Note: the PDK is modified. The flow below ran on ASAP7 with modified .lib files, in which the cells' delays, pin capacitances and power were randomly rescaled. The results are therefore not those of the original ASAP7. The other PDK files (.lef, .gds, wire RC) are unchanged.

`src/rtl/sensor_input_conditioner.sv`:
```
// sensor_input_conditioner
// Synchronises and debounces the raw field-sensor switches (low/mid/high water level,
// earth humidity, air humidity, low temperature) and reports settled transitions.
//
// Ports:
//   clock         system clock, rising edge
//   reset_n       asynchronous active-low reset
//   sample_tick   debounce qualifier; counters only advance while high
//   raw_levels    asynchronous switch inputs
//   clean_levels  debounced, registered levels
//   level_changed one-cycle pulse when any clean bit updates
//   change_mask   bits that updated this cycle (zero when level_changed is low)
//
// Bit order: 0 low_water, 1 mid_water, 2 high_water, 3 earth_humidity,
//            4 air_humidity, 5 low_temperature.

module sensor_input_conditioner #(
    parameter int unsigned       WIDTH        = 6,
    parameter int unsigned       SYNC_STAGES  = 2,
    parameter int unsigned       STABLE_TICKS = 16,
    parameter logic [WIDTH-1:0]  RESET_VALUE  = '0
) (
    input  logic             clock,
    input  logic             reset_n,
    input  logic             sample_tick,
    input  logic [WIDTH-1:0] raw_levels,
    output logic [WIDTH-1:0] clean_levels,
    output logic             level_changed,
    output logic [WIDTH-1:0] change_mask
);

    localparam int unsigned CntW = $clog2(STABLE_TICKS);
    localparam logic [CntW-1:0] CntMax = CntW'(STABLE_TICKS - 1);

    logic [WIDTH-1:0] sync_q [SYNC_STAGES];
    logic [WIDTH-1:0] sync_lvl;
    logic [WIDTH-1:0] pending;

    logic [CntW-1:0]  cnt_q [WIDTH];
    logic [CntW-1:0]  cnt_d [WIDTH];
    logic [WIDTH-1:0] clean_q, clean_d;
    logic [WIDTH-1:0] mask_q, mask_d;
    logic             changed_q, changed_d;

    // Synchroniser chain; stage 0 is the only flop that sees the raw pins.
    always_ff @(posedge clock or negedge reset_n) begin
        if (!reset_n) begin
            for (int s = 0; s < SYNC_STAGES; s++) begin
                sync_q[s] <= RESET_VALUE;
            end
        end else begin
            sync_q[0] <= raw_levels;
            for (int s = 1; s < SYNC_STAGES; s++) begin
                sync_q[s] <= sync_q[s-1];
            end
        end
    end

    assign sync_lvl = sync_q[SYNC_STAGES-1];

    // Per-bit state is implied by the registered levels: a bit is PENDING exactly while
    // its synchronised level differs from its clean level, STABLE otherwise. The edge on
    // which sync first differs is therefore the STABLE->PENDING edge and the counter
    // (held at 0 in STABLE) does not advance on it.
    assign pending = sync_lvl ^ clean_q;

    always_comb begin
        clean_d = clean_q;
        mask_d  = '0;
        cnt_d   = cnt_q;
        for (int i = 0; i < WIDTH; i++) begin
            if (!pending[i]) begin
                // Stable, or a glitch returned to the clean value: restart qualification.
                cnt_d[i] = '0;
            end else if (sample_tick) begin
                if (cnt_q[i] == CntMax) begin
                    clean_d[i] = sync_lvl[i];
                    mask_d[i]  = 1'b1;
                    cnt_d[i]   = '0;
                end else begin
                    cnt_d[i] = cnt_q[i] + CntW'(1);
                end
            end
        end
        changed_d = |mask_d;
    end

    always_ff @(posedge clock or negedge reset_n) begin
        if (!reset_n) begin
            clean_q   <= RESET_VALUE;
            mask_q    <= '0;
            changed_q <= 1'b0;
            for (int i = 0; i < WIDTH; i++) begin
                cnt_q[i] <= '0;
            end
        end else begin
            clean_q   <= clean_d;
            mask_q    <= mask_d;
            changed_q <= changed_d;
            cnt_q     <= cnt_d;
        end
    end

    assign clean_levels  = clean_q;
    assign level_changed = changed_q;
    assign change_mask   = mask_q;

endmodule
```
`config.mk`:
```
export PLATFORM = asap7
export DESIGN_NAME = sensor_input_conditioner
export DESIGN_NICKNAME = d
export VERILOG_FILES = /design/src/rtl/sensor_input_conditioner.sv
export SDC_FILE = /design/constraint.sdc
export NUM_CORES = 1
export LEC_CHECK = 0
export BUFFER_PORTS_ARGS = -buffer_cell BUFx2_ASAP7_75t_R
export CORE_UTILIZATION = 25
export CORNER = WC
export CTS_CLUSTER_DIAMETER = 8
export DETAILED_ROUTE_END_ITERATION = 6
export SLEW_MARGIN = 10
export SYNTH_ARGS = -nofsm -noshare
export SYNTH_HDL_FRONTEND = slang
export SYNTH_SLANG_ARGS = --single-unit
export WC_NLDM_LIB_FILES = /design/modified/asap7sc7p5t_AO_RVT_SS_nldm_211120.lib /design/modified/asap7sc7p5t_INVBUF_RVT_SS_nldm_220122.lib /design/modified/asap7sc7p5t_OA_RVT_SS_nldm_211120.lib /design/modified/asap7sc7p5t_SIMPLE_RVT_SS_nldm_211120.lib /design/modified/asap7sc7p5t_SEQ_RVT_SS_nldm_220123.lib
```
`constraint.sdc`:
```
# times in ps, capacitances in fF
create_clock -name clock -period 480 [get_ports clock]
set_clock_uncertainty 5 [all_clocks]
set_input_delay 0 -clock clock [delete_from_list [all_inputs] [get_ports clock]]
set_output_delay 0 -clock clock [all_outputs]
set_load 1 [all_outputs]
```
`asap7_excerpts/config.mk`:
```
# Excerpt of asap7/config.mk
# A value set with ?= is a default, which the design's own settings replace.
export DONT_USE_CELLS          = *x1p*_ASAP7* *xp*_ASAP7*
export DONT_USE_CELLS          += SDF* ICG*
export PLACE_DENSITY ?= 0.60
export MIN_ROUTING_LAYER       ?= M2
export MIN_CLK_ROUTING_LAYER   ?= M4
export MAX_ROUTING_LAYER       ?= M7
```
`asap7_excerpts/tech.lef`:
```
# Excerpt of asap7/lef/asap7_tech_1x_201209.lef
LAYER M2
  TYPE ROUTING ;
  DIRECTION HORIZONTAL ;
  WIDTH 0.018 ;
  PITCH 0.045 0.036 ;
END M2
LAYER M3
  TYPE ROUTING ;
  DIRECTION VERTICAL ;
  PITCH 0.036 ;
  WIDTH 0.018 ;
END M3
LAYER M4
  TYPE ROUTING ;
  DIRECTION HORIZONTAL ;
  PITCH 0.048 ;
  WIDTH 0.024 ;
END M4
LAYER M5
  TYPE ROUTING ;
  DIRECTION VERTICAL ;
  PITCH 0.048 ;
  WIDTH 0.024 ;
END M5
LAYER M6
  TYPE ROUTING ;
  DIRECTION HORIZONTAL ;
  PITCH 0.064 ;
  WIDTH 0.032 ;
END M6
LAYER M7
  TYPE ROUTING ;
  DIRECTION VERTICAL ;
  PITCH 0.064 ;
  WIDTH 0.032 ;
  TYPE ROUTING ;
  DIRECTION VERTICAL ;
END M7
# Excerpt of asap7/lef/asap7sc7p5t_28_R_1x_220121a.lef
SITE asap7sc7p5t
  CLASS CORE ;
  SIZE 0.054 BY 0.270 ;
END asap7sc7p5t
```
`asap7_excerpts/setRC.tcl`:
```
# Excerpt of asap7/setRC.tcl
# Resistance in kohm and capacitance in fF, per um of wire. Final timing uses extracted values instead.
set_layer_rc -layer M2 -resistance 4.62311E-02 -capacitance 1.84542E-01
set_layer_rc -layer M3 -resistance 3.63251E-02 -capacitance 1.53955E-01
set_layer_rc -layer M4 -resistance 2.03083E-02 -capacitance 1.89434E-01
set_layer_rc -layer M5 -resistance 1.93005E-02 -capacitance 1.71593E-01
set_layer_rc -layer M6 -resistance 1.18619E-02 -capacitance 1.76146E-01
set_layer_rc -layer M7 -resistance 1.25311E-02 -capacitance 1.47030E-01
set_wire_rc -signal -resistance 3.23151E-02 -capacitance 1.73323E-01
set_wire_rc -clock -resistance 5.13971E-02 -capacitance 1.44549E-01
```
`asap7_excerpts/modified/cells.lib`:
```
/* modified .lib (not the original values) */
/* An excerpt, not the whole library; the values are the modified ones that the flow read. Cells:
   for some kinds of gate, the type with the most total area after synthesis of the first run. Some
   cells of the worst setup path after synthesis of the first run are included. Some of that path's
   arcs have their delay table, with only the index points near the path's slews and loads. Where
   several tables fit an arc's edges, the slowest sets its delay; tables that set no delay on this
   path are left out. The other tables are samples, cut to their first index points. Units and
   nominal conditions, the same in each file, are given once. Everything else is left out. */
/* /design/modified/asap7sc7p5t_INVBUF_RVT_SS_nldm_220122.lib (modified) */
library (asap7sc7p5t_INVBUF_RVT_SS_nldm_211120) {
  delay_model : table_lookup;
  capacitive_load_unit (1,ff);
  leakage_power_unit : "1pW";
  time_unit : "1ps";
  voltage_unit : "1V";
  input_threshold_pct_fall : 50;
  input_threshold_pct_rise : 50;
  nom_voltage : 0.63;
  output_threshold_pct_fall : 50;
  output_threshold_pct_rise : 50;
  slew_lower_threshold_pct_fall : 10;
  slew_lower_threshold_pct_rise : 10;
  slew_upper_threshold_pct_fall : 90;
  slew_upper_threshold_pct_rise : 90;
  lu_table_template (delay_template_7x7_x1) {
    variable_1 : input_net_transition;
    variable_2 : total_output_net_capacitance;
  }
  cell (BUFx2_ASAP7_75t_R) {
    area : 0.0729;
    leakage_power () {
      value : 3960.39;
    }
    pin (Y) {
      direction : output;
      function : "A";
    }
    pin (A) {
      direction : input;
      capacitance : 0.420395;
    }
  }
  cell (BUFx3_ASAP7_75t_R) {
    area : 0.08748;
    pin (Y) {
      direction : output;
      function : "A";
      timing () {
        related_pin : "A";
        timing_sense : positive_unate;
        timing_type : combinational;
        cell_rise (delay_template_7x7_x1) {
          index_1 ("10, 20");
          index_2 ("1.44, 2.88");
          values ( \
            "24.7879, 28.7723", \
            "28.7717, 32.7297" \
          );
        }
      }
    }
    pin (A) {
      direction : input;
      capacitance : 0.487797;
    }
  }
  cell (INVx1_ASAP7_75t_R) {
    area : 0.04374;
    leakage_power () {
      value : 1145.6;
    }
    pin (Y) {
      direction : output;
      function : "!A";
      timing () {
        related_pin : "A";
        timing_sense : negative_unate;
        timing_type : combinational;
        cell_rise (delay_template_7x7_x1) {
          index_1 ("5, 10");
          index_2 ("0.72, 1.44, 2.88");
          values ( \
            "10.8303, 15.9394, 26.0278", \
            "12.759, 17.9034, 28.0033" \
          );
        }
      }
    }
    pin (A) {
      direction : input;
      capacitance : 0.601917;
    }
  }
}
/* /design/modified/asap7sc7p5t_OA_RVT_SS_nldm_211120.lib (modified) */
library (asap7sc7p5t_OA_RVT_SS_nldm_211120) {
  lu_table_template (delay_template_7x7_x1) {
    variable_1 : input_net_transition;
    variable_2 : total_output_net_capacitance;
  }
  power_lut_template (power_template_7x7_x1) {
    variable_1 : input_transition_time;
    variable_2 : total_output_net_capacitance;
  }
  cell (OAI21x1_ASAP7_75t_R) {
    area : 0.11664;
    leakage_power () {
      value : 2902;
    }
    pin (Y) {
      direction : output;
      function : "(!A1 * !A2) + (!B)";
      internal_power () {
        related_pin : "B";
        when : "(!A1 * A2)";
        rise_power (power_template_7x7_x1) {
          index_1 ("5, 10, 20");
          index_2 ("0.72, 1.44, 2.88");
          values ( \
            "0.197838, 0.200313, 0.202485", \
            "0.194321, 0.196791, 0.200293", \
            "0.189579, 0.192906, 0.19524" \
          );
        }
      }
    }
    pin (A1) {
      direction : input;
      capacitance : 1.06937;
    }
    pin (A2) {
      direction : input;
      capacitance : 0.909342;
    }
    pin (B) {
      direction : input;
      capacitance : 1.21426;
    }
  }
  cell (OAI22x1_ASAP7_75t_R) {
    area : 0.1458;
    pin (Y) {
      direction : output;
      function : "(!A1 * !A2) + (!B1 * !B2)";
      timing () {
        related_pin : "B2";
        timing_sense : negative_unate;
        timing_type : combinational;
        when : "(A1 * A2 * !B1)";
        cell_rise (delay_template_7x7_x1) {
          index_1 ("10, 20, 40, 80");
          index_2 ("0.72, 1.44");
          values ( \
            "19.7493, 24.6257", \
            "22.8707, 27.6749", \
            "29.0023, 34.4345", \
            "37.2688, 44.4299" \
          );
        }
      }
    }
    pin (A1) {
      direction : input;
      capacitance : 1.02583;
    }
    pin (A2) {
      direction : input;
      capacitance : 1.16978;
    }
    pin (B1) {
      direction : input;
      capacitance : 0.936181;
    }
    pin (B2) {
      direction : input;
      capacitance : 1.08001;
    }
  }
}
/* /design/modified/asap7sc7p5t_SIMPLE_RVT_SS_nldm_211120.lib (modified) */
library (asap7sc7p5t_SIMPLE_RVT_SS_nldm_211120) {
  lu_table_template (delay_template_7x7_x1) {
    variable_1 : input_net_transition;
    variable_2 : total_output_net_capacitance;
  }
  power_lut_template (power_template_7x7_x1) {
    variable_1 : input_transition_time;
    variable_2 : total_output_net_capacitance;
  }
  cell (AND2x2_ASAP7_75t_R) {
    area : 0.08748;
    leakage_power () {
      value : 3568.37;
    }
    pin (Y) {
      direction : output;
      function : "(A * B)";
      timing () {
        related_pin : "A";
        timing_sense : positive_unate;
        timing_type : combinational;
        cell_rise (delay_template_7x7_x1) {
          index_1 ("5, 10");
          index_2 ("1.44, 2.88, 5.76");
          values ( \
            "46.4638, 55.7803, 72.1895", \
            "48.8053, 58.1172, 74.5378" \
          );
        }
      }
    }
    pin (A) {
      direction : input;
      capacitance : 0.304297;
    }
    pin (B) {
      direction : input;
      capacitance : 0.333464;
    }
  }
  cell (NAND2x1_ASAP7_75t_R) {
    area : 0.08748;
    leakage_power () {
      value : 1754.23;
    }
    pin (Y) {
      direction : output;
      function : "(!A) + (!B)";
      timing () {
        related_pin : "A";
        timing_sense : negative_unate;
        timing_type : combinational;
        cell_rise (delay_template_7x7_x1) {
          index_1 ("5, 10, 20");
          index_2 ("0.72, 1.44, 2.88");
          values ( \
            "22.9462, 30.2222, 44.4674", \
            "25.4667, 32.8051, 47.1095", \
            "30.8897, 38.1836, 52.4885" \
          );
        }
      }
    }
    pin (A) {
      direction : input;
      capacitance : 0.628931;
    }
    pin (B) {
      direction : input;
      capacitance : 0.628622;
    }
  }
  cell (NOR2x1_ASAP7_75t_R) {
    area : 0.08748;
    leakage_power () {
      value : 2434.55;
    }
    pin (Y) {
      direction : output;
      function : "(!A * !B)";
      timing () {
        related_pin : "A";
        timing_sense : negative_unate;
        timing_type : combinational;
        cell_rise (delay_template_7x7_x1) {
          index_1 ("5, 10");
          index_2 ("0.72, 1.44, 2.88");
          values ( \
            "17.7098, 23.6154, 35.2977", \
            "19.7825, 25.732, 37.4623" \
          );
        }
      }
    }
    pin (A) {
      direction : input;
      capacitance : 0.864989;
    }
    pin (B) {
      direction : input;
      capacitance : 0.879202;
    }
  }
  cell (OR4x1_ASAP7_75t_R) {
    area : 0.10206;
    pin (Y) {
      direction : output;
      function : "(A) + (B) + (C) + (D)";
      timing () {
        related_pin : "D";
        timing_sense : positive_unate;
        timing_type : combinational;
        cell_rise (delay_template_7x7_x1) {
          index_1 ("10, 20, 40, 80");
          index_2 ("0.72, 1.44");
          values ( \
            "28.917, 35.2461", \
            "33.4907, 39.7989", \
            "41.5199, 47.9105", \
            "52.8013, 59.2451" \
          );
        }
      }
    }
    pin (A) {
      direction : input;
      capacitance : 0.376712;
    }
    pin (B) {
      direction : input;
      capacitance : 0.346718;
    }
    pin (C) {
      direction : input;
      capacitance : 0.34398;
    }
    pin (D) {
      direction : input;
      capacitance : 0.356963;
    }
  }
  cell (OR5x1_ASAP7_75t_R) {
    area : 0.11664;
    leakage_power () {
      value : 1545.14;
    }
    pin (Y) {
      direction : output;
      function : "(A) + (B) + (C) + (D) + (E)";
      timing () {
        related_pin : "E";
        timing_sense : positive_unate;
        timing_type : combinational;
        cell_fall (delay_template_7x7_x1) {
          index_1 ("40, 80");
          index_2 ("0.72, 1.44, 2.88");
          values ( \
            "96.7638, 105.682, 119.801", \
            "103.286, 112.17, 126.231" \
          );
        }
      }
    }
    pin (A) {
      direction : input;
      capacitance : 0.328479;
    }
    pin (B) {
      direction : input;
      capacitance : 0.295623;
    }
    pin (C) {
      direction : input;
      capacitance : 0.294572;
    }
    pin (D) {
      direction : input;
      capacitance : 0.295442;
    }
    pin (E) {
      direction : input;
      capacitance : 0.320736;
    }
  }
  cell (TIEHIx1_ASAP7_75t_R) {
    area : 0.04374;
    leakage_power () {
      value : 2.7423;
    }
    pin (H) {
      direction : output;
      function : "1";
    }
  }
  cell (XNOR2x2_ASAP7_75t_R) {
    area : 0.16038;
    leakage_power () {
      value : 7183.11;
    }
    pin (Y) {
      direction : output;
      function : "(A * B) + (!A * !B)";
      timing () {
        related_pin : "A";
        timing_sense : positive_unate;
        timing_type : combinational;
        when : "B";
        cell_rise (delay_template_7x7_x1) {
          index_1 ("5, 10");
          index_2 ("1.44, 2.88");
          values ( \
            "30.2923, 35.8828", \
            "31.5495, 37.1419" \
          );
        }
      }
      internal_power () {
        related_pin : "B";
        when : "!A";
        rise_power (power_template_7x7_x1) {
          index_1 ("5, 10");
          index_2 ("1.44, 2.88");
          values ( \
            "0.307429, 0.311815", \
            "0.304616, 0.30891" \
          );
        }
      }
    }
    pin (A) {
      direction : input;
      capacitance : 0.84806;
    }
    pin (B) {
      direction : input;
      capacitance : 0.807264;
    }
  }
}
/* /design/modified/asap7sc7p5t_SEQ_RVT_SS_nldm_220123.lib (modified) */
library (asap7sc7p5t_SEQ_RVT_SS_nldm_220123) {
  lu_table_template (delay_template_7x7) {
    variable_1 : input_net_transition;
    variable_2 : total_output_net_capacitance;
  }
  power_lut_template (passive_power_template_7x1) {
    variable_1 : input_transition_time;
  }
  cell (DFFASRHQNx1_ASAP7_75t_R) {
    area : 0.37908;
    leakage_power () {
      value : 6927.59;
    }
    pin (QN) {
      direction : output;
      function : "IQN";
      timing () {
        related_pin : "CLK";
        timing_sense : non_unate;
        timing_type : rising_edge;
        cell_fall (delay_template_7x7) {
          index_1 ("5, 10");
          index_2 ("0.72, 1.44, 2.88, 5.76");
          values ( \
            "92.3971, 103.153, 119.478, 143.111", \
            "94.504, 105.284, 121.612, 145.229" \
          );
        }
      }
    }
    pin (CLK) {
      direction : input;
      capacitance : 0.360205;
      internal_power () {
        when : "(!D * !RESETN * !SETN * !QN)";
        rise_power (passive_power_template_7x1) {
          index_1 ("5, 10");
          values ( \
            "0.191041, 0.189626" \
          );
        }
      }
    }
    pin (D) {
      direction : input;
      capacitance : 0.438083;
    }
    pin (RESETN) {
      direction : input;
      capacitance : 0.584341;
    }
    pin (SETN) {
      direction : input;
      capacitance : 0.85192;
    }
    ff (IQN,IQNN) {
      clear : "!SETN";
      clocked_on : "CLK";
      next_state : "!D";
      preset : "!RESETN";
    }
  }
}
```
The following results are with the modified .lib, not the original.
# --- After elaboration in Yosys (flattened, before gate mapping) ---
# Cells that the tools add are included.
totals:
  mem_bits_rw: 0
  mem_bits_ro: 0
  latch_bits: 0
  n_memories: 0
  word_cells: 78
  regBits: 49
classes:
  magnitude_cmp: 0
  mux: 36
  n_reduce_logical: 7
  div: 0
  addsub: 6
  n_mul: 0
  bitwise_logic: 1
  n_shift: 0
  n_eq_ne: 12
op_table:
  columns: ["operator", "n"]
  rows:
  - ["two-way mux 4 bit", 18]
  - ["adder 4 x 1 -> 4 bit (second input constant)", 6]
  - ["equality test 4 bit (second input constant)", 6]
  - ["two-way mux 1 bit", 18]
  - ["AND reduction 3 bit", 6]
  - ["inequality test 2 bit (second input constant)", 6]
  - ["OR reduction 6 bit", 1]
  - ["bitwise XOR 6 bit", 1]

# --- Logic depth before layout (Yosys ltp) ---
# Gate-level depths: netlist of the first run.
logic_depth:
  word_depth: 5
  mapped_depth: 7
  mapped_depth_nobuf: 4

# --- Worst setup path before layout of the first run ---
# Ideal clock, no wire load.
synth_timing:
  kind: "reg2reg"
  startpoint: "register cnt_q[8] (netlist bit)"
  endpoint: "register changed_q (netlist: level_changed)"
  setup_time_ps: 38.0
  n_path_buf: 2
  required_ps: 437.0
  path_stages_with_launch: 6
  slack_ps: 102.8
  arrival_ps: 334.2
  cell_sequence: "DFFASRHQNx1 > OR5x1 > BUFx2 > OAI22x1 > OR4x1 > BUFx3"
synth_via:
  elab_chain_cells: 5
synth_lines:
  columns: ["element", "line_no", "text"]
  rows:
  - ["from (decl)", "39", "logic [CntW-1:0] cnt_q [WIDTH];"]
  - ["from (signal assigned)", "100", "cnt_q <= cnt_d;"]
  - ["equality test 4 bit", "76", "if (cnt_q[i] == CntMax) begin"]
  - ["two-way mux 1 bit", "76", null]
  - ["two-way mux 1 bit", "75", "end else if (sample_tick) begin"]
  - ["two-way mux 1 bit", "72", "if (!pending[i]) begin"]
  - ["OR reduction 6 bit", "85", "changed_d = |mask_d;"]
  - ["via changed_d", "43", "logic changed_q, changed_d;"]
  - ["to (signal assigned)", "99", "changed_q <= changed_d;"]
  - ["to (decl)", "43", null]
# The timed path passes the listed nets, and every way through them passes these cells.
# A chain may end at the register's enable or synchronous reset.

# --- Final worst setup path of the first run ---
layout_timing:
  startpoint: "register cnt_q[12] (netlist bit)"
  endpoint: "register clean_q[2] (netlist: clean_levels[2])"
layout_via:
  elab_chain_cells: 2
layout_lines:
  columns: ["element", "line_no", "text"]
  rows:
  - ["equality test 4 bit", "76", null]
  - ["AND reduction 3 bit (no line)", null, null]
  - ["to (signal assigned)", "97", "clean_q <= clean_d;"]
  - ["to (decl)", "41", "logic [WIDTH-1:0] clean_q, clean_d;"]
# Every way passes these cells.

# --- The excerpt's cells in the synthesized netlist of the first run ---
synth_cells_by_type:
  columns: ["cell", "n", "area_um2"]
  rows:
  - ["DFFASRHQNx1", 49, 18.575]
  - ["XNOR2x2", 12, 1.925]
  - ["OAI21x1", 12, 1.400]
  - ["BUFx2", 16, 1.166]
  - ["INVx1", 25, 1.094]
  - ["AND2x2", 12, 1.050]
  - ["OR5x1", 6, 0.700]
  - ["NAND2x1", 6, 0.525]
  - ["NOR2x1", 4, 0.350]
  - ["OAI22x1", 2, 0.292]
  - ["BUFx3", 2, 0.175]
  - ["OR4x1", 1, 0.102]
  - ["TIEHIx1", 1, 0.044]
  - ["other types (7)", 40, 4.753]
  - ["all cells", 188, 32.149]

# --- Slew, load and delay along the worst setup path after synthesis of the first run ---
# Ideal clock, no wire load.
synth_launch:
  kind: "reg2reg"
  launch_clock_arrival_ps: 0.0
synth_path_arcs:
  columns: ["cell", "pins", "edge_in_out", "in_slew_ps", "fanout", "load_cap_fF", "arc_delay_ps", "t_out_ps"]
  rows:
  - ["DFFASRHQNx1", "CLK -> QN", "rise -> fall", 0.0, 4, 2.30, 110.8, 110.8]
  - ["OR5x1", "E -> Y", "fall -> fall", 62.1, 1, 0.42, 96.7, 207.5]
  - ["BUFx2", "A -> Y", "fall -> fall", 29.1, 5, 3.48, 45.0, 252.5]
  - ["OAI22x1", "B2 -> Y", "fall -> rise", 26.3, 1, 0.35, 22.2, 274.7]
  - ["OR4x1", "D -> Y", "rise -> rise", 28.4, 1, 0.49, 34.8, 309.5]
  - ["BUFx3", "A -> Y", "rise -> rise", 16.7, 1, 0.44, 24.7, 334.2]
synth_path_end:
  arrival_ps: 334.2
  required_ps: 437.0
  slack_ps: 102.8

The following results are with the modified .lib, not the original.
==> results.yml, run 1 <==
cts:
  cts_num_sinks: 49
  cts_resized: 0
  cts_setup_buffers: 0
  clkTransAtPathRegs_ps: 44
  h-tree-depth: 2
  root_buffer: "BUFx4"
  cts_tree: "done"
  cts_buffer_depth: 2
  clkLatencyLatePin_ps: 87
  numCtsBuffers: 5
  postCtsHoldBufs: 28
synthesis:
  synthXorXnorAreaFrac_pct: 12.0
  yosys.area.top_type: "DFFASRHQNx1"
  synth_top_area_share_pct: 57.8
  synth.area.top_cells: "DFFASRHQNx1, XNOR2x2, XOR2x2, OAI21x1, BUFx2"
  synthArstFlopShare_pct: 100
  ys_seq_area_share_pct: 57.8
  post-synth-top-count-cell: "DFFASRHQNx1"
  netlist_instances: 188
  synth_comb_area_leader: "simple AND/OR/NAND/NOR gates"
  synth_flop_cell: "DFFASRHQNx1"
  ys_ff_latch: 49
  synth-simple-area-share_pct: 14.3
  syn-cell-area_um2: 32.1
  synth_fa_ha_area_share_pct: 0
  yosysWarnings: 1
  syn_area_per_cell_um2: 0.171
  synth_compound_area_share_pct: 7.17
  yosysUniqueCellTypes: 20
  synth_common_cells: "DFFASRHQNx1, INVx1, BUFx2"
sta:
  finalCritPeriodShare_pct: 80.9
  finalSetupTns_ps: 0
  period_minus_slack_ps: 388
  rsz0062_at_grt: "false"
  hold_viol: 0
  timing.fmax_ghz: 2.57
  slew_headroom_pct: 48.1
  worst_pin_slew_ps: 166
  setup_viol: 0
  slew_viol_final: 0
  hold_slack_ps: 1.54
place:
  io_buffers: 21
  place_inst: 321
  gp_congestion: 0.489
  place_hpwl_um: 333
floorplanning:
  core_um2: 125
  initial_core_util_pct: 25.7
  rows: 41
  die_area_um2: 178
  ioPinCount: 22
  fp.dieW_um: 13.3
  dieHeight_um: 13.3
worst_setup_path:
  critical_path_arrival_ps: 438
  cp.required_ps: 530
  setup.worst_path.class: "flop to flop"
  r2r-start: "cnt_q[12]"
  cpMaxStageDelayCell: "OR5x1"
  max_stage_delay_ps: 134
  reg2reg_slack_ps: 92
  reg2reg_to: "clean_levels[2]"
  setup.worst_path.start: "cnt_q[12]"
  rr_worst_depth: 3
  crit_path_cell_trace: "OR5x1 -> NAND2x1 -> OA21x2"
  worst_setup_path_start_kind: "flop"
  end_kind: "flop"
  crit_fanout: 5
layout:
  drive_above_1_share_pct: 37.5
  fin_nets: 283
  area_growth_pct: 23.3
  n_fill_cell: 591
  diodes: 0
  layoutNonFillerInstCount: 357
detailed_routing:
  drc: 0
  drtIter0Drc: 42
  viasPerCell: 5.11
  drt-pass1-iter-count: 4
  routed_wl_um: 457
  vias: 1825
  wire_per_inst_um: 1.28
  ant_nets: 0
global_route:
  grt_pass1_wl_um: 780
  gr-total-overflow: 0
  track_usage_pct: 3.37
  grt_pass1_vias: 1717
  grt_max_degree: 29
power:
  clkPwrFrac_pct: 35.1
  leakagePower_nw: 632
  peakVddDrop_mv: 1.27
  combPwrFrac_pct: 16.5
  power.switching_uw: 43.0
  intPower_uw: 97.7
  p_per_area_mw_per_mm2: 3570
  p_seq_share_pct: 48.4
  p_sw_share_pct: 30.4
min_path:
  hp-class: "input port to asynchronous set/reset pin"
outcome:
  run_status: "finished, final reports clean"
run:
  drv_cap: 0
[stage by stage]
| step | utilization [%] | area [um2] | setup WS [ps] | power, mW |
|---|---|---|---|---|
| after global placement | 29.3 | 36.7 | 96.5 | 0.0907 |
| after floorplan | - | 34.2 | 103 | 0.0877 |
| after CTS | 31.7 | 39.6 | 90.5 | 0.143 |
| after global routing | 31.7 | 39.6 | 82.6 | 0.147 |
| final | 31.7 | 39.6 | 91.6 | 0.141 |
| after detailed placement | 29.3 | 36.7 | 91.6 | 0.0910 |
[how the worst max path moves through the flow]
stage                                  to  slack, ps  cells after the start
after floorplan             level_changed        103                      5
after global placement    clean_levels[2]         97                      3
after detailed placement  clean_levels[4]         92                      3
after CTS                 clean_levels[2]         90                      3
after global routing      clean_levels[2]         83                      3
final                     clean_levels[2]         92                      3
[per-layer routing]
layer	vias up	share of wire [%]	GRT usage (%)	wire length, um
M1	700	-	-	-
M2	1040	37	6.89	168
M3	64	53	7.29	244
M4	21	7.0	1.28	32
M5	0	2.6	0.974	12
M6	0	0	0	0
M7	-	0	0	0
[cell usage in the layout, fill, tap and decap left out]
cell type / count
INVx3: 1
OR4x1: 1
AND2x2: 12
AND3x1: 12
OA21x2: 6
NAND2x1: 6
NOR2x2: 2
OR3x1: 6
BUFx2: 49
NOR2x1: 4
BUFx12f: 1
OR5x1: 6
INVx1: 25
OAI21x1: 12
XOR2x2: 12
INVx4: 2
DFFASRHQNx1: 49
BUFx4: 5
OAI22x1: 2
TIEHIx1: 49
XNOR2x2: 12
BUFx3: 1
[critical path: cells and delay by family, from the launching register on]
family	cells	cell delay [ps]
compound gates	1	42
flops	1	133
simple gates	2	179
[cell families (layout without fill, tap and decap cells)]
family | count (synthesis) | count (layout)
xor+xnor | 24 | 24
flops | 49 | 49
other cells | 1 | 49
buf+inv | 45 | 84
simple gates | 49 | 49
compound gates | 20 | 20
[sequential cells by signal, summed over array words and instances (netlist names)]
name	cells
clean_levels	6
sync_lvl	6
cnt_q	24
sync_q	6
level_changed	1
change_mask	6
[power by group through the flow]
stage / sequential, mW / clock, mW / combinational (mW)
CTS: 0.0684 / 0.0512 / 0.0235
detailed placement: 0.0701 / 0 / 0.0209
global placement: 0.0699 / 0 / 0.0207
finish: 0.0684 / 0.0496 / 0.0233
global route: 0.0688 / 0.0535 / 0.0249
floorplan: 0.0694 / 0 / 0.0183
[cell type report]
type | count | area [um2] | share of cell area, %
Clock buffer | 6 | 0.773 | 1.95
Clock inverter | 2 | 0.160 | 0.405
Inverter | 26 | 1.18 | 2.98
Timing Repair Buffer | 50 | 3.66 | 9.23
Tie cell | 49 | 2.14 | 5.41
Multi-Input combinational cell | 93 | 10.7 | 27.1
Tap cell | 82 | 2.39 | 6.03
Sequential cell | 49 | 18.6 | 46.9
Power figures use the tool's default switching activity.
==> run 2, diff against run 1 <==
--- a/config.mk
+++ b/config.mk
@@ -5,6 +5,7 @@
 export SDC_FILE = /design/constraint.sdc
 export NUM_CORES = 1
 export LEC_CHECK = 0
+export ABC_AREA = 1
 export BUFFER_PORTS_ARGS = -buffer_cell BUFx2_ASAP7_75t_R
 export CORE_UTILIZATION = 25
 export CORNER = WC
==> constraint.sdc (replaced) <==
# times in ps, capacitances in fF
create_clock -name clock -period 374 [get_ports clock]
set_clock_uncertainty 5 [all_clocks]
set_input_delay 0 -clock clock [delete_from_list [all_inputs] [get_ports clock]]
set_output_delay 0 -clock clock [all_outputs]
set_load 1 [all_outputs]
The following results are with the modified .lib, not the original.
==> run 2 against run 1 <==
Against the previous run:
- critical path depth up 2
- sequential cell count unchanged
- power up 16%
- cell area up 13%
- first-iteration DRC count down 21%
- register-to-register slack worse by 77 ps
- global-route usage about the same
- worst setup slack worse by 77 ps
- sequential power up 13%
==> results.yml, run 2 <==
layout:
  multiInputGateArea_um2: 13.5
  area_growth_pct: 27.3
  layout_common_cells: "DFFASRHQNx1, TIEHIx1, BUFx2"
  drive_above_1_share_pct: 35.7
  fin_nets: 344
  design_area_um2: 44.7
  final_util_pct: 32.6
  largest_reg_flops: 24
  n_fill_cell: 657
  largest_register: "cnt_q"
  diodes: 0
  seq_area_um2: 18.6
synthesis:
  post-synth-top-count-cell: "DFFASRHQNx1"
  yosys.area.top_type: "DFFASRHQNx1"
  synth_top_area_share_pct: 52.8
  synth_flop_cell: "DFFASRHQNx1"
  synth_fa_ha_area_share_pct: 0
  syn_area_per_cell_um2: 0.155
  synth_common_cells: "DFFASRHQNx1, INVx1, NAND2x1"
  ys_ff_latch: 49
  yosysWarnings: 1
  synth_comb_area_leader: "simple AND/OR/NAND/NOR gates"
  synth-simple-area-share_pct: 28.8
  ys_seq_area_share_pct: 52.8
  yosysUniqueCellTypes: 22
  syn-cell-area_um2: 35.2
  synthArstFlopShare_pct: 100
  synthXorXnorAreaFrac_pct: 5.47
  synth.area.top_cells: "DFFASRHQNx1, NAND2x1, NAND2x2, INVx1, NOR2x1"
  netlist_instances: 227
  synth_compound_area_share_pct: 3.98
sta:
  slew_viol_final: 0
  period_minus_slack_ps: 360
  slew_headroom_pct: 63.0
  worst_pin_slew_ps: 118
  hold_viol: 0
  finalCritPeriodShare_pct: 96.2
  hold_slack_ps: 10.2
  setup_viol: 0
  timing.fmax_ghz: 2.78
  rsz0062_at_grt: "true"
worst_setup_path:
  crit_fanout: 3
  cp.required_ps: 426
  end_kind: "flop"
  rr_worst_depth: 5
  crit_path_frequent_cell: "NOR2x1"
  setup.worst_path.class: "flop to flop"
  worst_setup_path_start_kind: "flop"
  max_stage_delay_ps: 117
  critical_path_arrival_ps: 412
  cpMaxStageDelayCell: "DFFASRHQNx1"
  crit_path_cell_trace: "NOR2x1 -> NAND2x2 -> NOR2x1 -> XNOR2x2 -> AND2x4"
cts:
  cts_buffer_depth: 2
  h-tree-depth: 2
  root_buffer: "BUFx4"
  numCtsBuffers: 5
  cts_tree: "done"
  cts_num_sinks: 49
  clkTransAtPathRegs_ps: 41
  clkLatencyLatePin_ps: 86
global_route:
  gr-total-overflow: 0
  grt_pass1_wl_um: 865
  grt_max_degree: 50
  grt_pass1_vias: 2013
  track_usage_pct: 3.39
floorplanning:
  dieHeight_um: 13.9
  fp.dieW_um: 13.9
  ioPinCount: 22
  die_area_um2: 192
  initial_core_util_pct: 25.6
  rows: 43
  core_um2: 137
power:
  peakVddDrop_mv: 1.22
  leakagePower_nw: 753
  p_total_uw: 163
  p_per_area_mw_per_mm2: 3650
place:
  place_hpwl_um: 356
  gp_congestion: 0.504
  io_buffers: 21
  post_dp_cell_area_um2: 41.4
detailed_routing:
  drtIter0Drc: 33
  drc: 0
  vias: 2076
  drt-pass1-iter-count: 2
  wire_per_inst_um: 1.16
  viasPerCell: 4.92
  routed_wl_um: 488
  ant_nets: 0
run:
  drv_cap: 0
outcome:
  run_status: "finished, final reports clean"
min_path:
  holdPathStages: 5
  hp-class: "input port to flop"
==> run 2: area by class of cell <==
cell class | instances | share of cell area, %
Tie cell | 49 | 4.79
Timing Repair Buffer | 67 | 11.9
Clock buffer | 6 | 1.73
Multi-Input combinational cell | 122 | 30.2
Inverter | 41 | 4.04
Clock inverter | 2 | 0.261
Tap cell | 86 | 5.60
Sequential cell | 49 | 41.5
==> run 2: critical path, delay by kind of cell, from the launching register on <==
family / cells / cell delay [ps]
simple gates: 4 / 164
flops: 1 / 117
xor+xnor: 1 / 43
==> run 2: cells by family after synthesis <==
logic type	count (synthesis)
AO/OA/AOI/OAI	12
XOR/XNOR	12
buffers and inverters	55
flip-flops	49
other	1
AND/OR/NAND/NOR	98
==> run 2: repair_timing <==
action | 4_1_cts | 5_1_grt
setup endpoints to repair | 0 | 6
setup buffers | 0 | 2
hold endpoints to repair | 57 | 0
hold buffers | 29 | 0
==> run 2: where the power goes <==
part           total [mW]  switching [mW]  internal [mW]
logic              0.0245          0.0130         0.0110
registers          0.0775         0.00279         0.0745
clock network      0.0614          0.0345         0.0268
total               0.163          0.0503          0.112
==> run 2: stage by stage <==
stage | setup slack (ps) | setup TNS (ps) | instances
global placement | 16.5 | 0 | 383
finish | 14.2 | 0 | 422
CTS | 3.54 | 0 | 420
floorplan | 13.7 | 0 | 275
detailed placement | 11.9 | 0 | 383
global route | -3.64 | -3.64 | 422
==> run 2: worst paths after layout <==
check	startpoint	endpoint	slack, ps
min in group asynchronous	reset_n	clean_levels[1]	15
min reg2reg	sync_q[9]	sync_lvl[3]	72
max	cnt_q[12]	cnt_q[15]	14
min	raw_levels[2]	sync_q[8]	10
max reg2reg	cnt_q[12]	cnt_q[15]	14
max in group asynchronous	reset_n	sync_lvl[3]	300
==> run 2: metal layers <==
metal  wire, um  global-route usage [%]
M2          193                    7.20
M3          251                    6.85
M4           30                    1.60
M5           12                   0.963
M6            0                       0
M7            0                       0
==> run 3, diff against run 2 <==
--- a/config.mk
+++ b/config.mk
@@ -7,10 +7,11 @@
 export LEC_CHECK = 0
 export ABC_AREA = 1
 export BUFFER_PORTS_ARGS = -buffer_cell BUFx2_ASAP7_75t_R
-export CORE_UTILIZATION = 25
+export CORE_UTILIZATION = 59
 export CORNER = WC
 export CTS_CLUSTER_DIAMETER = 8
 export DETAILED_ROUTE_END_ITERATION = 6
+export PLACE_DENSITY = 0.8
 export SLEW_MARGIN = 10
 export SYNTH_ARGS = -nofsm -noshare
 export SYNTH_HDL_FRONTEND = slang
The following results are with the modified .lib, not the original.
==> run 3 against run 2 <==
Against the previous run:
- register-to-register slack lost 7 ps
- sequential power hardly changed
- first-iteration DRC count up 42%
- die area fell by 51%
- power decreased by 3.0%
- final cell count is 5.9% lower
- combinational power increased by 2%
- non-clock buffer count rose by 6
- largest power group unchanged
- sequential cell count is the same
- worst setup slack got worse by 7.4 ps
- clock power down 8.5%
- via count down 1.2%
==> results.yml, run 3 (same netlist as run 2, synthesis figures left out) <==
layout:
  n_fill_cell: 292
  area_growth_pct: 25.4
  diodes: 0
  design_area_um2: 44.1
  fin_nets: 350
  largest_register: "cnt_q"
  layoutNonFillerInstCount: 397
  seq_area_um2: 18.6
  multiInputGateArea_um2: 13.5
  drive_above_1_share_pct: 36.7
  layout_common_cells: "BUFx2, DFFASRHQNx1, TIEHIx1"
  final_common_cell: "BUFx2"
  largest_reg_flops: 24
min_path:
  holdPathStages: 5
  hold_start: "sample_tick"
  hp-class: "input port to flop"
  hold_end: "cnt_q[11]"
worst_setup_path:
  worst_setup_path_start_kind: "flop"
  reg2reg_to: "cnt_q[3]"
  rr_worst_depth: 5
  reg2reg_slack_ps: 7
  r2r-start: "cnt_q[0]"
  cp.required_ps: 430
  critical_path_arrival_ps: 423
  crit_fanout: 4
  setup.worst_path.start: "cnt_q[0]"
  end_kind: "flop"
  setup.worst_path.class: "flop to flop"
global_route:
  track_usage_pct: 6.74
  grt_max_degree: 39
  gr-total-overflow: 0
  grt_pass1_vias: 2018
  grt_pass1_wl_um: 846
power:
  p_seq_share_pct: 48.8
  combPwrFrac_pct: 15.7
  p_total_uw: 159
  p_per_area_mw_per_mm2: 3600
  intPower_uw: 110
  peakVddDrop_mv: 1.38
  p_sw_share_pct: 30.2
  power.switching_uw: 47.8
  leakagePower_nw: 769
  clkPwrFrac_pct: 35.4
cts:
  cts_buffer_depth: 2
  clkLatencyLatePin_ps: 83
  root_buffer: "BUFx2"
  numCtsBuffers: 5
  clkTransAtPathRegs_ps: 60
  cts_tree: "done"
  h-tree-depth: 2
  cts_num_sinks: 49
detailed_routing:
  drtIter0Drc: 47
  routed_wl_um: 500
  ant_nets: 0
  vias: 2052
  wire_per_inst_um: 1.26
  drc: 0
  m2_length_um: 170
  drt-pass1-iter-count: 2
  m3_length_um: 277
  wl_m4_um: 36
  viasPerCell: 5.17
floorplanning:
  core_um2: 58.0
  dieHeight_um: 9.72
  rows: 28
  die_area_um2: 94.4
  fp.dieW_um: 9.72
  ioPinCount: 22
  initial_core_util_pct: 60.6
sta:
  slew_viol_final: 0
  worst_pin_slew_ps: 153
  period_minus_slack_ps: 367
  hold_slack_ps: 5.57
  finalCritPeriodShare_pct: 98.2
  rsz0062_at_grt: "true"
  hold_viol: 0
  setup_viol: 0
  finalSetupTns_ps: 0
  timing.fmax_ghz: 2.72
  slew_headroom_pct: 52.3
place:
  post_dp_cell_area_um2: 40.1
  gp_congestion: 0.539
  io_buffers: 21
  place_hpwl_um: 355
  place_inst: 349
outcome:
  run_status: "finished, final reports clean"
run:
  drv_cap: 0
[run 3: cell types whose count changed in the layout (fill, tap and decap cells not counted), sizes merged]
| cell | before | now |
|---|---|---|
| INV | 43 | 41 |
| BUF | 73 | 80 |
[run 3: repair_timing]
item / CTS / global route
hold buffers: 31 / 0
gates resized for setup: 0 / 1
setup buffers: 0 / 10
hold endpoints to repair: 58 / 0
setup endpoints to repair: 0 / 11
[run 3: power by group through the flow]
stage	sequential (mW)	combinational, mW	clock, mW
global route	0.0777	0.0267	0.0595
global placement	0.0797	0.0194	0
CTS	0.0775	0.0233	0.0573
finish	0.0774	0.0250	0.0562
floorplan	0.0797	0.0162	0
detailed placement	0.0798	0.0197	0
[run 3: critical path: stages, from the launching register on]
cell	delay, ps
DFFASRHQNx1	142
INVx1	37
NAND2x2	29
OR3x1	67
XOR2x2	48
NOR2x2	17
[run 3: stage by stage]
step | utilization, % | setup slack [ps]
2_1_floorplan | - | 13.7
3_5_place_dp | 69.2 | 5.44
3_3_place_gp | 69.2 | 16.2
5_1_grt | 76.1 | -7.41
6_report | 76.1 | 6.85
4_1_cts | 74.4 | 0.914
[run 3: cell type report]
type	instances	share of cell area (%)
clock buffers	7	1.82
inverters	41	4.10
multi-input cells	122	30.6
flip-flops and latches	49	42.1
well taps	56	3.70
tie cells	49	4.86
repair buffers	73	12.8
[run 3: routing by layer]
layer	vias to the layer above	track usage, %	share of wire, %
M1	838	-	-
M2	1107	14.0	34
M3	87	14.6	55
M4	20	1.98	7.2
M5	0	2.15	3.0
M6	0	0	0
M7	-	0	0
[run 3: worst max-delay path by stage]
stage / to / cells after the start
3_3_place_gp: clean_levels[1] / 5
5_1_grt: clean_levels[2] / 5
3_5_place_dp: cnt_q[22] / 6
4_1_cts: clean_levels[1] / 5
2_1_floorplan: clean_levels[2] / 5
6_report: cnt_q[3] / 5
